**config.mk**
```make
export PLATFORM = ihp-sg13g2
export DESIGN_NAME = path_arb
export DESIGN_NICKNAME = d
export VERILOG_FILES = /design/src/rtl/path_arb.sv
export SDC_FILE = /design/constraint.sdc
export NUM_CORES = 1
export LEC_CHECK = 0
export BUFFER_PORTS_ARGS = -buffer_cell sg13g2_buf_1
export CORE_UTILIZATION = 48
export DETAILED_ROUTE_END_ITERATION = 8
export PLACE_DENSITY = 0.7
export SETUP_SLACK_MARGIN = 0.3
export SYNTH_ARGS = -nofsm -noshare
export SYNTH_HDL_FRONTEND = slang
export SYNTH_SLANG_ARGS = --single-unit
```
**constraint.sdc**
```tcl
create_clock -name clk -period 1.6 [get_ports clk]
set_input_delay 0.08 -clock clk [delete_from_list [all_inputs] [get_ports clk]]
set_output_delay 0.08 -clock clk [all_outputs]
set_load 0.01 [all_outputs]
```
**src/rtl/path_arb.sv**
```systemverilog
// N-channel FIFO data path with a round-robin / fixed-priority burst arbiter
// driving a shared bus through a req_o/gnt_i handshake.
module path_arb #(
    parameter  int DATA_W    = 8,
    parameter  int NUM_CH    = 4,
    parameter  int DEPTH     = 4,
    parameter  int MAX_BURST = 4,
    localparam int CH_W      = $clog2(NUM_CH)
) (
    input  logic                     clk,
    input  logic                     rst,
    input  logic [NUM_CH*DATA_W-1:0] data_i,
    input  logic [NUM_CH-1:0]        valid_i,
    output logic [NUM_CH-1:0]        stop_o,
    output logic [NUM_CH-1:0]        ovf_o,
    input  logic                     mode_i,
    output logic                     req_o,
    input  logic                     gnt_i,
    output logic                     valid_o,
    output logic [DATA_W-1:0]        data_o,
    output logic [CH_W-1:0]          ch_o
);
    localparam int AW = $clog2(DEPTH);
    localparam int CW = AW + 1;
    localparam int BW = $clog2(MAX_BURST) + 1;

    typedef enum logic [1:0] {IDLE, REQ, XFER} state_t;

    state_t              state, state_next;
    logic [DATA_W-1:0]   mem [NUM_CH][DEPTH];
    logic [AW-1:0]       wr_ptr [NUM_CH];
    logic [AW-1:0]       rd_ptr [NUM_CH];
    logic [CW-1:0]       count [NUM_CH];
    logic [CW-1:0]       count_next [NUM_CH];
    logic [NUM_CH-1:0]   nonempty, nonempty_next, push, pop;
    logic [CH_W-1:0]     win, pick, rr_ptr;
    logic [BW-1:0]       burst_cnt;
    logic                pop_any, burst_last;
    int                  idx;

    always_comb begin
        nonempty = '0;
        for (int c = 0; c < NUM_CH; c++) nonempty[c] = (count[c] != '0);
        pop = '0;
        if (state == XFER && gnt_i && nonempty[win]) pop[win] = 1'b1;
        pop_any = |pop;
        nonempty_next = '0;
        stop_o = '0;
        for (int c = 0; c < NUM_CH; c++) begin
            // A full FIFO still accepts a word when it is popped on the same edge.
            push[c]          = valid_i[c] && (count[c] != CW'(DEPTH) || pop[c]);
            count_next[c]    = count[c] + CW'(push[c]) - CW'(pop[c]);
            nonempty_next[c] = (count_next[c] != '0);
            stop_o[c]        = (count[c] >= CW'(DEPTH - 1));
        end
        burst_last = pop_any && (!nonempty_next[win] || burst_cnt == BW'(MAX_BURST - 1));
    end

    // Winner search: upward from rr_ptr in round-robin mode, from 0 in priority mode.
    always_comb begin
        pick = '0;
        idx  = 0;
        for (int i = NUM_CH - 1; i >= 0; i--) begin
            idx = mode_i ? i : (int'(rr_ptr) + i) % NUM_CH;
            if (nonempty[idx]) pick = CH_W'(idx);
        end
    end

    // NOTE: sequential state uses non-blocking assignments so every register
    // samples the pre-edge values, regardless of block ordering.
    always_ff @(posedge clk) begin
        if (rst) state <= IDLE;
        else     state <= state_next;
    end

    always_comb begin
        state_next = state;
        case (state)
            IDLE:    if (|nonempty) state_next = REQ;
            REQ:     if (gnt_i) state_next = (|nonempty) ? XFER : IDLE;
            XFER:    if (burst_last) state_next = (|nonempty_next) ? REQ : IDLE;
            default: state_next = IDLE;
        endcase
    end

    always_comb begin
        req_o = (state != IDLE);
    end

    always_ff @(posedge clk) begin
        if (rst) begin
            win       <= '0;
            rr_ptr    <= '0;
            burst_cnt <= '0;
            valid_o   <= 1'b0;
            data_o    <= '0;
            ch_o      <= '0;
            ovf_o     <= '0;
            for (int c = 0; c < NUM_CH; c++) begin
                wr_ptr[c] <= '0;
                rd_ptr[c] <= '0;
                count[c]  <= '0;
            end
        end else begin
            valid_o <= pop_any;
            if (pop_any) begin
                data_o    <= mem[win][rd_ptr[win]];
                ch_o      <= win;
                burst_cnt <= burst_cnt + 1'b1;
            end
            if (state == REQ && gnt_i) begin
                win       <= pick;
                burst_cnt <= '0;
            end
            if (burst_last) rr_ptr <= (win == CH_W'(NUM_CH - 1)) ? '0 : win + 1'b1;
            for (int c = 0; c < NUM_CH; c++) begin
                count[c] <= count_next[c];
                if (push[c]) wr_ptr[c] <= wr_ptr[c] + 1'b1;
                if (pop[c])  rd_ptr[c] <= rd_ptr[c] + 1'b1;
                if (valid_i[c] && !push[c]) ovf_o[c] <= 1'b1;
            end
        end
    end

    // NOTE: storage is not reset; counts and pointers alone define what is valid.
    always_ff @(posedge clk) begin
        for (int c = 0; c < NUM_CH; c++)
            if (push[c]) mem[c][wr_ptr[c]] <= data_i[c*DATA_W +: DATA_W];
    end
endmodule

```
==> results of run 1 <==
cell usage after synthesis (all sizes together), types with 4 or more instances:
master | number | area share [%]
nor3 | 23 | 1.4
nand3 | 15 | 0.81
nand2b | 11 | 0.59
a21o | 6 | 0.45
nor2 | 61 | 2.6
mux4 | 44 | 10
nand2 | 45 | 2.0
inv | 20 | 0.65
mux2 | 134 | 14
nor2b | 6 | 0.32
and3 | 4 | 0.30
nand3b | 5 | 0.38
nor4 | 7 | 0.45
nand4 | 5 | 0.32
xor2 | 9 | 0.78
buf | 67 | 4.8
a221oi | 6 | 0.52
a21oi | 37 | 2.1
xnor2 | 18 | 1.6
dfrbpq | 182 | 53
and2 | 8 | 0.43
o21ai | 14 | 0.75
or2 | 9 | 0.48
or3 | 5 | 0.38
worst max path at each step:
stage | cells after the start | end | from | slack, ns
2_1_floorplan | 11 | rr_ptr[1] | count[3][2] | 0.14
3_3_place_gp | 7 | data_o[6] | rd_ptr[3][0] | -0.03
3_5_place_dp | 7 | data_o[6] | rd_ptr[3][0] | -0.04
4_1_cts | 11 | state[1] | count[3][0] | 0.07
5_1_grt | 14 | ovf_o[0] | count[2][1] | -0.13
6_report | 13 | ovf_o[0] | count[3][0] | -0.03
through the flow:
| step | area, sq um | utilization [%] | power [mW] | std cells |
|---|---|---|---|---|
| 2_1_floorplan | 18410 | - | 9.319 | 930 |
| 3_3_place_gp | 18730 | 54.16 | 9.734 | 1011 |
| 3_5_place_dp | 18730 | 54.16 | 9.788 | 1011 |
| 4_1_cts | 21900 | 63.31 | 14.45 | 1162 |
| 5_1_grt | 22440 | 64.89 | 14.99 | 1184 |
| 6_report | 22440 | 64.89 | 14.48 | 1184 |
cell usage in the layout (no fill, tap or decap), types with 14 or more instances in the layout:
cell | synthesis | final
o21ai_1 | 14 | 14
a21oi_1 | 34 | 16
dlygate4sd3_1 | 0 | 34
dfrbpq_1 | 182 | 165
nor3_2 | 3 | 14
nand2_1 | 40 | 24
buf_1 | 18 | 152
mux2_1 | 134 | 134
xnor2_1 | 18 | 18
buf_8 | 13 | 65
nand3_1 | 15 | 15
inv_1 | 20 | 30
nor2_2 | 0 | 14
tiehi | 1 | 182
buf_2 | 28 | 28
nor2_1 | 61 | 47
a21oi_2 | 3 | 21
mux4_1 | 44 | 44
buf_16 | 0 | 24
nand2_2 | 5 | 21
dfrbpq_2 | 0 | 17
logic make-up after synthesis:
family / synth area share [%]
DFF: 52.94
and+or+nand+nor: 10.86
other: 0.04309
buffers and inverters: 5.440
muxes: 24.39
xor gates and xnor gates: 2.327
AOI/OAI and AO/OA: 4.007
registers in the layout, indices dropped and copies added, names as in the netlist, named ones only:
signal     count
count         12
state          2
wr_ptr         8
ch_o           2
burst_cnt      3
ovf_o          4
rd_ptr         8
rr_ptr         2
valid_o        1
win            2
data_o         8
mem          128
critical path, cell delays in order, from the launching register on:
cell and delay, ns:
dfrbpq_2 0.19, nor3_2 0.17, mux4_1 0.27, buf_1 0.11
o21ai_1 0.11, buf_1 0.10, buf_1 0.06, buf_1 0.06
buf_1 0.06, buf_1 0.07, buf_1 0.07, buf_2 0.08
o21ai_1 0.08, and2_1 0.10
metal layers:
metal	routed length, um	track usage, %	up-vias
Metal5	16	0	-
Metal4	1378	0.07112	3
Metal3	13080	12.91	191
Metal2	17530	21.98	2973
Metal1	-	-	3546
area by class of cell:
class	instances	area share, %
Inverter	20	0.4851
Timing Repair Buffer	261	13.99
Multi-Input combinational cell	479	32.79
Sequential cell	182	39.87
Clock buffer	50	6.735
Tie cell	182	5.886
Clock inverter	10	0.2426
power breakdown:
group,internal [mW],switching [mW]
logic,1.25,0.759
clock network,2.99,1.46
registers,7.62,0.404
total,11.9,2.62
what timing repair did:
action                                  in CTS  in global routing
endpoints found under the hold margin      133                  0
endpoints found under the setup margin     161                178
pin swaps                                   30                 34
gates resized for setup                    105                 56
setup buffers                               57                 22
hold buffers                                34                  0
==> flow_summary_export.csv, run 1 <==
group,metric,value,unit
yosys,syn_area_per_cell,22.49,sq um
detailed_routing,drt-wirelength-per-cell,27.03,um
cts,htreeDepth,5,
sta,hold-worst-slack,0.05568,ns
min_path,whs_path_depth,5,
sta,finClkSkew,0.007303,ns
place,place.gp.congestion,0.4715,
cells_and_area,n_antenna_cell,0,
cells_and_area,area_growth_syn_to_layout,33.23,%
min_path,hold_class,"input pin to register",
global_routing,antenna_found_initial,0,
floorplan,dieArea,49430,sq um
floorplan,dieWidth,222.3,um
critical_path,cp.required,1.86,ns
sta,period_minus_slack,1.633,ns
cells_and_area,fill_cells,1562,
sta,period_share,102.0,%
critical_path,start_kind,"register",
cells_and_area,multiInputGateArea,7359,sq um
floorplan,io_pins,60,
power,power_density,645.4,nW/um^2
critical_path,r2r_end,"ovf_o[0]",
sta,max_freq,612.5,MHz
cts,clk_pin_slew,0.03,ns
floorplan,num_rows,49,
cts,cts_tree,"done",
global_routing,grt_max_degree,17,
cts,cts-buffers-inserted,49,
critical_path,worstPathArrival,1.89,ns
sta,setup_ws,-0.03254,ns
detailed_routing,avgViaCountPerCell,5.670,
sta,hold_viol,0,
floorplan,start_util,48.70,%
cells_and_area,drive_gt1_share,18.58,%
power,p_leak,951.0,nW
floorplan,fp.coreArea,34580,sq um
sta,finalSetupTns,-0.06200,ns
job,cap_violations,0,
cts,cts-root-buf,"buf_8",
cells_and_area,final_nets,1215,
critical_path,cp_max_fo,3,
detailed_routing,drt_iter0_markers,321,
critical_path,critPathKind,"register to register",
critical_path,worstSetupEndpointType,"register",
critical_path,reg2reg_depth,13,
sta,drv_fanout,1,
global_routing,track_usage,8.508,%
floorplan,die_y,222.3,um
detailed_routing,drt.antenna.violating_nets,0,
critical_path,timing.reg2reg.setup_slack,-0.03,ns
cts,cts.path.max_buffers,3,
place,hpwl,21.89,mm
floorplan,tapCellCount,0,
min_path,min_to,"count[1][0]",
yosys,synthesis.area,16840,sq um
global_routing,grt_pass1_vias,6921,
status,status,"complete, but fails checks",
min_path,worstHoldStart,"valid_i[1]",
yosys,yosysWarnings,1,
power,peakVddDrop,0.006765,V
place,preCtsSetupSlack,-0.03726,ns
yosys,ys_types,34,
cts,cts.sinks,182,
sta,worst_pin_slew,0.4171,ns
status,violations,"max-fanout violations, negative setup slack",
yosys,ys.flop_type,"dfrbpq_1",
place,port_buffers,59,
sta,final-max-slew-violation-count,0,
yosys,ys_seq_area_share,52.94,%
cts,clock_latency,0.38,ns
detailed_routing,firstDrtPassIters,4,
global_routing,overflow,0,
detailed_routing,drcViolationCount,0,
yosys,ys_seq_elements,182,
sta,rsz0062_at_grt,"yes",
critical_path,regToRegStartpoint,"count[3][0]",
sta,slew_headroom,83.37,%
cells_and_area,ff_latch_area,8947,sq um
yosys,synth_cells,749,
detailed_routing,via_count,6713,
sta,setup_viol,7,
detailed_routing,drt-total-wl,32.01,mm
global_routing,grt_pass1_wl,47.94,mm
No activity file was read; power rests on OpenSTA's default activity.
==> run 2: changes to the inputs <==
--- a/config.mk
+++ b/config.mk
@@ -6,9 +6,11 @@
 export NUM_CORES = 1
 export LEC_CHECK = 0
 export BUFFER_PORTS_ARGS = -buffer_cell sg13g2_buf_1
-export CORE_UTILIZATION = 48
+export CELL_PAD_IN_SITES_DETAIL_PLACEMENT = 0
+export CELL_PAD_IN_SITES_GLOBAL_PLACEMENT = 1
+export CORE_UTILIZATION = 46
 export DETAILED_ROUTE_END_ITERATION = 8
-export PLACE_DENSITY = 0.7
+export PLACE_DENSITY_LB_ADDON = 0.1
 export SETUP_SLACK_MARGIN = 0.3
 export SYNTH_ARGS = -nofsm -noshare
 export SYNTH_HDL_FRONTEND = slang
==> run 2 against run 1 <==
The run ends with max-fanout violations unresolved. Non-clock buffer count down 9. Die area rose by 3.7%. Register-to-register slack gained 0.096 ns. Total power shrank 0.33%. Count of clock-buffer cells in the layout shrank 1. Sequential power barely moved. Clock power is 0.9% lower.
==> flow_summary_export.csv, run 2 (synthesis gave the netlist of run 1 again) <==
group,metric,value,unit
critical_path,regToRegStartpoint,"count[1][0]",
global_routing,grt_pass1_vias,7113,
power,power_density,648.4,nW/um^2
critical_path,critPathKind,"register to register",
critical_path,start_kind,"register",
sta,hold_viol,0,
cells_and_area,n_antenna_cell,0,
status,violations,"max-fanout violations",
place,preCtsSetupSlack,-0.05770,ns
floorplan,tapCellCount,0,
critical_path,worstSetupEndpointType,"register",
floorplan,start_util,46.65,%
sta,period_minus_slack,1.537,ns
global_routing,track_usage,8.423,%
detailed_routing,via_count,6587,
critical_path,cp_max_fo,4,
global_routing,overflow,0,
cells_and_area,drive_gt1_share,17.63,%
cells_and_area,final_cell_mix,"tiehi (182), dfrbpq_1 (167), buf_1 (145)",
detailed_routing,firstDrtPassIters,4,
cells_and_area,final_nets,1206,
detailed_routing,wl_metal4,619,um
detailed_routing,avgViaCountPerCell,5.611,
min_path,hold_class,"input pin to register",
global_routing,antenna_found_initial,0,
cells_and_area,fin_util,61.66,%
floorplan,io_pins,60,
cts,cts.path.max_buffers,3,
detailed_routing,drt-total-wl,32.16,mm
sta,period_share,96.04,%
status,status,"complete, but fails checks",
power,p_leak,1037,nW
place,dp.cells,1006,
cells_and_area,mostFrequentLayoutCell,"tiehi",
floorplan,dieArea,51230,sq um
min_path,worstHoldStart,"valid_i[0]",
sta,final-max-slew-violation-count,0,
floorplan,num_rows,50,
cts,cts_tree,"done",
floorplan,dieWidth,226.4,um
detailed_routing,wl_metal2,18.49,mm
cts,htreeDepth,5,
detailed_routing,drt-wirelength-per-cell,27.39,um
sta,drv_fanout,1,
detailed_routing,metal3WireLength,13.05,mm
sta,rsz0062_at_grt,"yes",
critical_path,worstPathArrival,1.79,ns
place,place_area,18700,sq um
floorplan,fp.coreArea,36110,sq um
cells_and_area,area_growth_syn_to_layout,32.18,%
place,place.gp.congestion,0.4743,
power,peakVddDrop,0.008520,V
sta,finClkSkew,0.006157,ns
cells_and_area,instances_no_fill,1174,
detailed_routing,drt.antenna.violating_nets,0,
cells_and_area,final_area,22260,sq um
cells_and_area,largest_register_ffs,128,
critical_path,startpoint,"count[1][0]",
cts,clk_pin_slew,0.03,ns
sta,finalSetupTns,0,ns
detailed_routing,drcViolationCount,0,
cts,cts.sinks,182,
global_routing,grt_max_degree,17,
cts,clock_latency,0.37,ns
place,port_buffers,59,
sta,setup_ws,0.06342,ns
sta,slew_headroom,84.03,%
global_routing,grt_pass1_wl,49.63,mm
detailed_routing,maxUsedRoutingLayer,"Metal4",
sta,setup_viol,0,
job,cap_violations,0,
cells_and_area,fill_cells,1767,
cts,cts-root-buf,"buf_8",
place,hpwl,23.36,mm
critical_path,cp.required,1.85,ns
sta,max_freq,650.8,MHz
sta,worst_pin_slew,0.4004,ns
floorplan,die_y,226.4,um
detailed_routing,drt_iter0_markers,314,
cts,cts-buffers-inserted,49,
[run 2: cell types whose count changed in the layout (fill, tap and decap cells not counted), moves of 3 or more]
cell,change
nand2_2,-3
nor2_2,-3
buf_8,+3
buf_1,-7
nand2_1,+3
buf_4,-3
nor2_1,+3
buf_16,-3
[run 2: final timing paths]
kind | slack (ns) | cells past startpoint | to
setup / recovery | 0.06 | 9 | state[0]
hold / removal | 0.06 | 5 | count[0][0]
setup reg to reg | 0.06 | 9 | state[0]
hold reg to reg | 0.28 | 2 | ovf_o[2]
[run 2: worst max-delay path, stage by stage, from the launching register on]
cell	delay, ns
dfrbpq_2	0.18
or3_1	0.20
mux4_1	0.24
buf_8	0.11
buf_8	0.07
a21oi_2	0.07
nand3_1	0.10
a221oi_1	0.23
a21o_1	0.16
a21oi_1	0.05
[run 2: layout make-up]
type	count	area, sq um	share of cell area (%)
Sequential cell	182	8943	40.17
Multi-Input combinational cell	479	7337	32.96
Timing Repair Buffer	252	2994	13.45
Clock buffer	49	1504	6.756
Tie cell	182	1321	5.933
Inverter	20	108.9	0.4890
Clock inverter	10	54.43	0.2445
[run 2: repair_timing]
action,CTS,global route
gates resized for setup,87,56
hold endpoints to repair,132,0
gates cloned,0,0
setup buffers,54,20
setup endpoints to repair,163,175
hold buffers,35,0
pin swaps,34,29
[run 2: routing by layer]
| layer | vias up | global-route usage, % |
|---|---|---|
| Metal1 | 3513 | - |
| Metal2 | 2972 | 22.43 |
| Metal3 | 102 | 12.33 |
| Metal4 | 0 | 0 |
| Metal5 | - | 0 |
[run 2: stage by stage]
step	total power, mW	hold WS [ns]
after floorplan	9.319	0.2091
after global placement	9.724	0.2763
after detailed placement	9.815	0.2789
after CTS	14.46	0.01666
after global routing	14.94	0.05952
final	14.44	0.06307
[run 2: where the power goes]
part | switching [mW] | internal [mW]
clock network | 1.43 | 2.98
registers | 0.398 | 7.62
logic | 0.765 | 1.24
total | 2.59 | 11.8
==> run 3: changes to the inputs <==
--- a/config.mk
+++ b/config.mk
@@ -8,8 +8,9 @@
 export BUFFER_PORTS_ARGS = -buffer_cell sg13g2_buf_1
 export CELL_PAD_IN_SITES_DETAIL_PLACEMENT = 0
 export CELL_PAD_IN_SITES_GLOBAL_PLACEMENT = 1
-export CORE_UTILIZATION = 46
+export CORE_UTILIZATION = 43
 export DETAILED_ROUTE_END_ITERATION = 8
+export GPL_TIMING_DRIVEN = 0
 export PLACE_DENSITY_LB_ADDON = 0.1
 export SETUP_SLACK_MARGIN = 0.3
 export SYNTH_ARGS = -nofsm -noshare
==> constraint.sdc (replaced) <==
create_clock -name clk -period 1.6 [get_ports clk]
set_input_delay 0.24 -clock clk [delete_from_list [all_inputs] [get_ports clk]]
set_output_delay 0.24 -clock clk [all_outputs]
set_load 0.01 [all_outputs]
==> run 3 against run 2 <==
The flow finishes with violations (max-fanout violations, negative setup slack). Combinational power is 7% higher. Count of clock-buffer cells in the layout stayed put. Routed wire length is 4.8% higher. Critical path type unchanged. Critical endpoint is now rr_ptr[1].
==> flow_summary_export.csv, run 3 (synthesis gave the netlist of run 1 again) <==
group,metric,value,unit
sta,drv_fanout,1,
place,hpwl,23.81,mm
detailed_routing,drt.antenna.violating_nets,0,
sta,worst_pin_slew,0.4441,ns
cells_and_area,largest_register_ffs,128,
critical_path,worstPathArrival,2.02,ns
critical_path,critPathKind,"register to register",
critical_path,worstSetupEndpointType,"register",
status,violations,"max-fanout violations, negative setup slack",
detailed_routing,avgViaCountPerCell,5.603,
cells_and_area,mostFrequentLayoutCell,"tiehi",
cells_and_area,n_antenna_cell,0,
sta,final-max-slew-violation-count,0,
floorplan,num_rows,51,
floorplan,dieArea,54250,sq um
floorplan,dieWidth,232.9,um
global_routing,track_usage,8.284,%
cts,cts_tree,"done",
power,p_leak,1128,nW
detailed_routing,drt-wirelength-per-cell,28.87,um
cells_and_area,drive_gt1_share,20.48,%
sta,finClkSkew,0.01863,ns
detailed_routing,via_count,6539,
place,preCtsSetupSlack,-0.7424,ns
cells_and_area,final_cell_mix,"tiehi (182), dfrbpq_1 (176), mux2_1 (134)",
power,p_clk_share,30.5,%
detailed_routing,drcViolationCount,0,
sta,setup_ws,-0.1606,ns
power,power_density,636.7,nW/um^2
global_routing,grt_pass1_vias,7059,
critical_path,cp.required,1.86,ns
power,p_switching,2.654,mW
power,peakVddDrop,0.01510,V
cts,cts.sinks,182,
cells_and_area,fin_util,60.33,%
power,intPower,11.95,mW
place,place.gp.congestion,0.4681,
critical_path,cp_max_fo,7,
power,seq_power_share,54.7,%
cts,cts-buffers-inserted,49,
global_routing,grt_max_degree,17,
cells_and_area,final_nets,1199,
floorplan,tapCellCount,0,
sta,rsz0062_at_grt,"yes",
floorplan,die_y,232.9,um
sta,period_minus_slack,1.761,ns
job,cap_violations,0,
floorplan,fp.coreArea,38030,sq um
power,pwr-share-comb,14.8,%
detailed_routing,drt_iter0_markers,320,
sta,slew_headroom,82.29,%
detailed_routing,firstDrtPassIters,5,
sta,finalSetupTns,-7.117,ns
sta,setup_viol,124,
cts,clock_latency,0.38,ns
cells_and_area,area_growth_syn_to_layout,36.23,%
global_routing,antenna_found_initial,0,
critical_path,start_kind,"register",
sta,hold_viol,0,
cts,cts-root-buf,"buf_8",
min_path,hold_class,"input pin to register",
global_routing,grt_pass1_wl,50.49,mm
power,netSwitchingFraction,18.17,%
place,port_buffers,54,
floorplan,io_pins,60,
cells_and_area,fill_cells,1913,
cts,htreeDepth,5,
global_routing,overflow,0,
sta,period_share,110.0,%
cts,cts.path.max_buffers,3,
sta,max_freq,568.0,MHz
status,status,"complete, but fails checks",
floorplan,start_util,44.29,%
detailed_routing,drt-total-wl,33.70,mm
cts,clk_pin_slew,0.03,ns
-- run 3: cell types whose count changed in the layout (fill, tap and decap cells not counted), moves of 3 or more --
cell           before  now
buf_16             21   40
nor3_2             15   10
nor2_2             11   14
buf_8              68   91
nor2_1             50   47
dfrbpq_2           15    6
buf_1             145  128
buf_2              27   30
nor3_1              8   13
dlygate4sd3_1      35    1
dfrbpq_1          167  176
-- run 3: worst paths after layout --
kind         depth (start not counted)        end   startpoint  slack (ns)
max                                 13  rr_ptr[1]  count[3][1]       -0.16
max reg2reg                         13  rr_ptr[1]  count[3][1]       -0.16
min reg2reg                          2   ovf_o[1]     ovf_o[1]        0.28
min                                  3   ovf_o[3]   valid_i[3]        0.06
-- run 3: timing repair --
action / 4_1_cts / 5_1_grt
pin swaps: 42 / 42
setup buffers: 66 / 24
hold endpoints to repair: 0 / 1
hold buffers: 0 / 1
setup endpoints to repair: 183 / 183
gates resized for setup: 147 / 70
-- run 3: routing by layer --
metal	up-vias	GRT usage, %	wire length [um]
Metal4	0	0	457
Metal1	3501	-	-
Metal2	2950	21.19	19040
Metal5	-	0	0
Metal3	88	12.82	14200
-- run 3: area by class of cell --
cell class / instances / area [sq um] / area share [%]
clock inverters: 10 / 54.43 / 0.2372
inverters: 20 / 108.9 / 0.4745
clock buffers: 49 / 1504 / 6.555
repair buffers: 178 / 2457 / 10.71
multi-input cells: 479 / 7298 / 31.80
flip-flops and latches: 182 / 8927 / 38.91
tie cells: 182 / 1321 / 5.757
plain buffers: 67 / 1276 / 5.559
-- run 3: power by group through the flow --
stage | clock, mW | combinational (mW) | sequential (mW)
6_report | 4.46 | 2.16 | 7.99
3_3_place_gp | 0 | 1.78 | 8.03
3_5_place_dp | 0 | 1.83 | 8.05
4_1_cts | 4.52 | 2.10 | 8.00
2_1_floorplan | 0 | 1.42 | 7.90
5_1_grt | 4.72 | 2.33 | 8.08
-- run 3: worst max-delay path, cell delays in order (launching register included) --
cell      delay, ns
dfrbpq_1       0.18
buf_8          0.08
buf_16         0.07
or3_1          0.16
buf_8          0.09
mux4_1         0.28
buf_8          0.12
buf_16         0.08
a21oi_2        0.07
nor4_2         0.06
a221oi_1       0.15
buf_2          0.14
nand3_1        0.08
nor2b_1        0.09
-- run 3: stage by stage --
stage | total power [mW] | area [sq um] | instances | hold WS (ns)
after floorplan | 9.323 | 18440 | 930 | 0.2869
after global placement | 9.808 | 18840 | 984 | 0.2712
after detailed placement | 9.870 | 19070 | 1017 | 0.2776
after CTS | 14.62 | 22310 | 1142 | 0.03122
after global routing | 15.12 | 22940 | 1167 | 0.02231
final | 14.61 | 22940 | 1167 | 0.05934
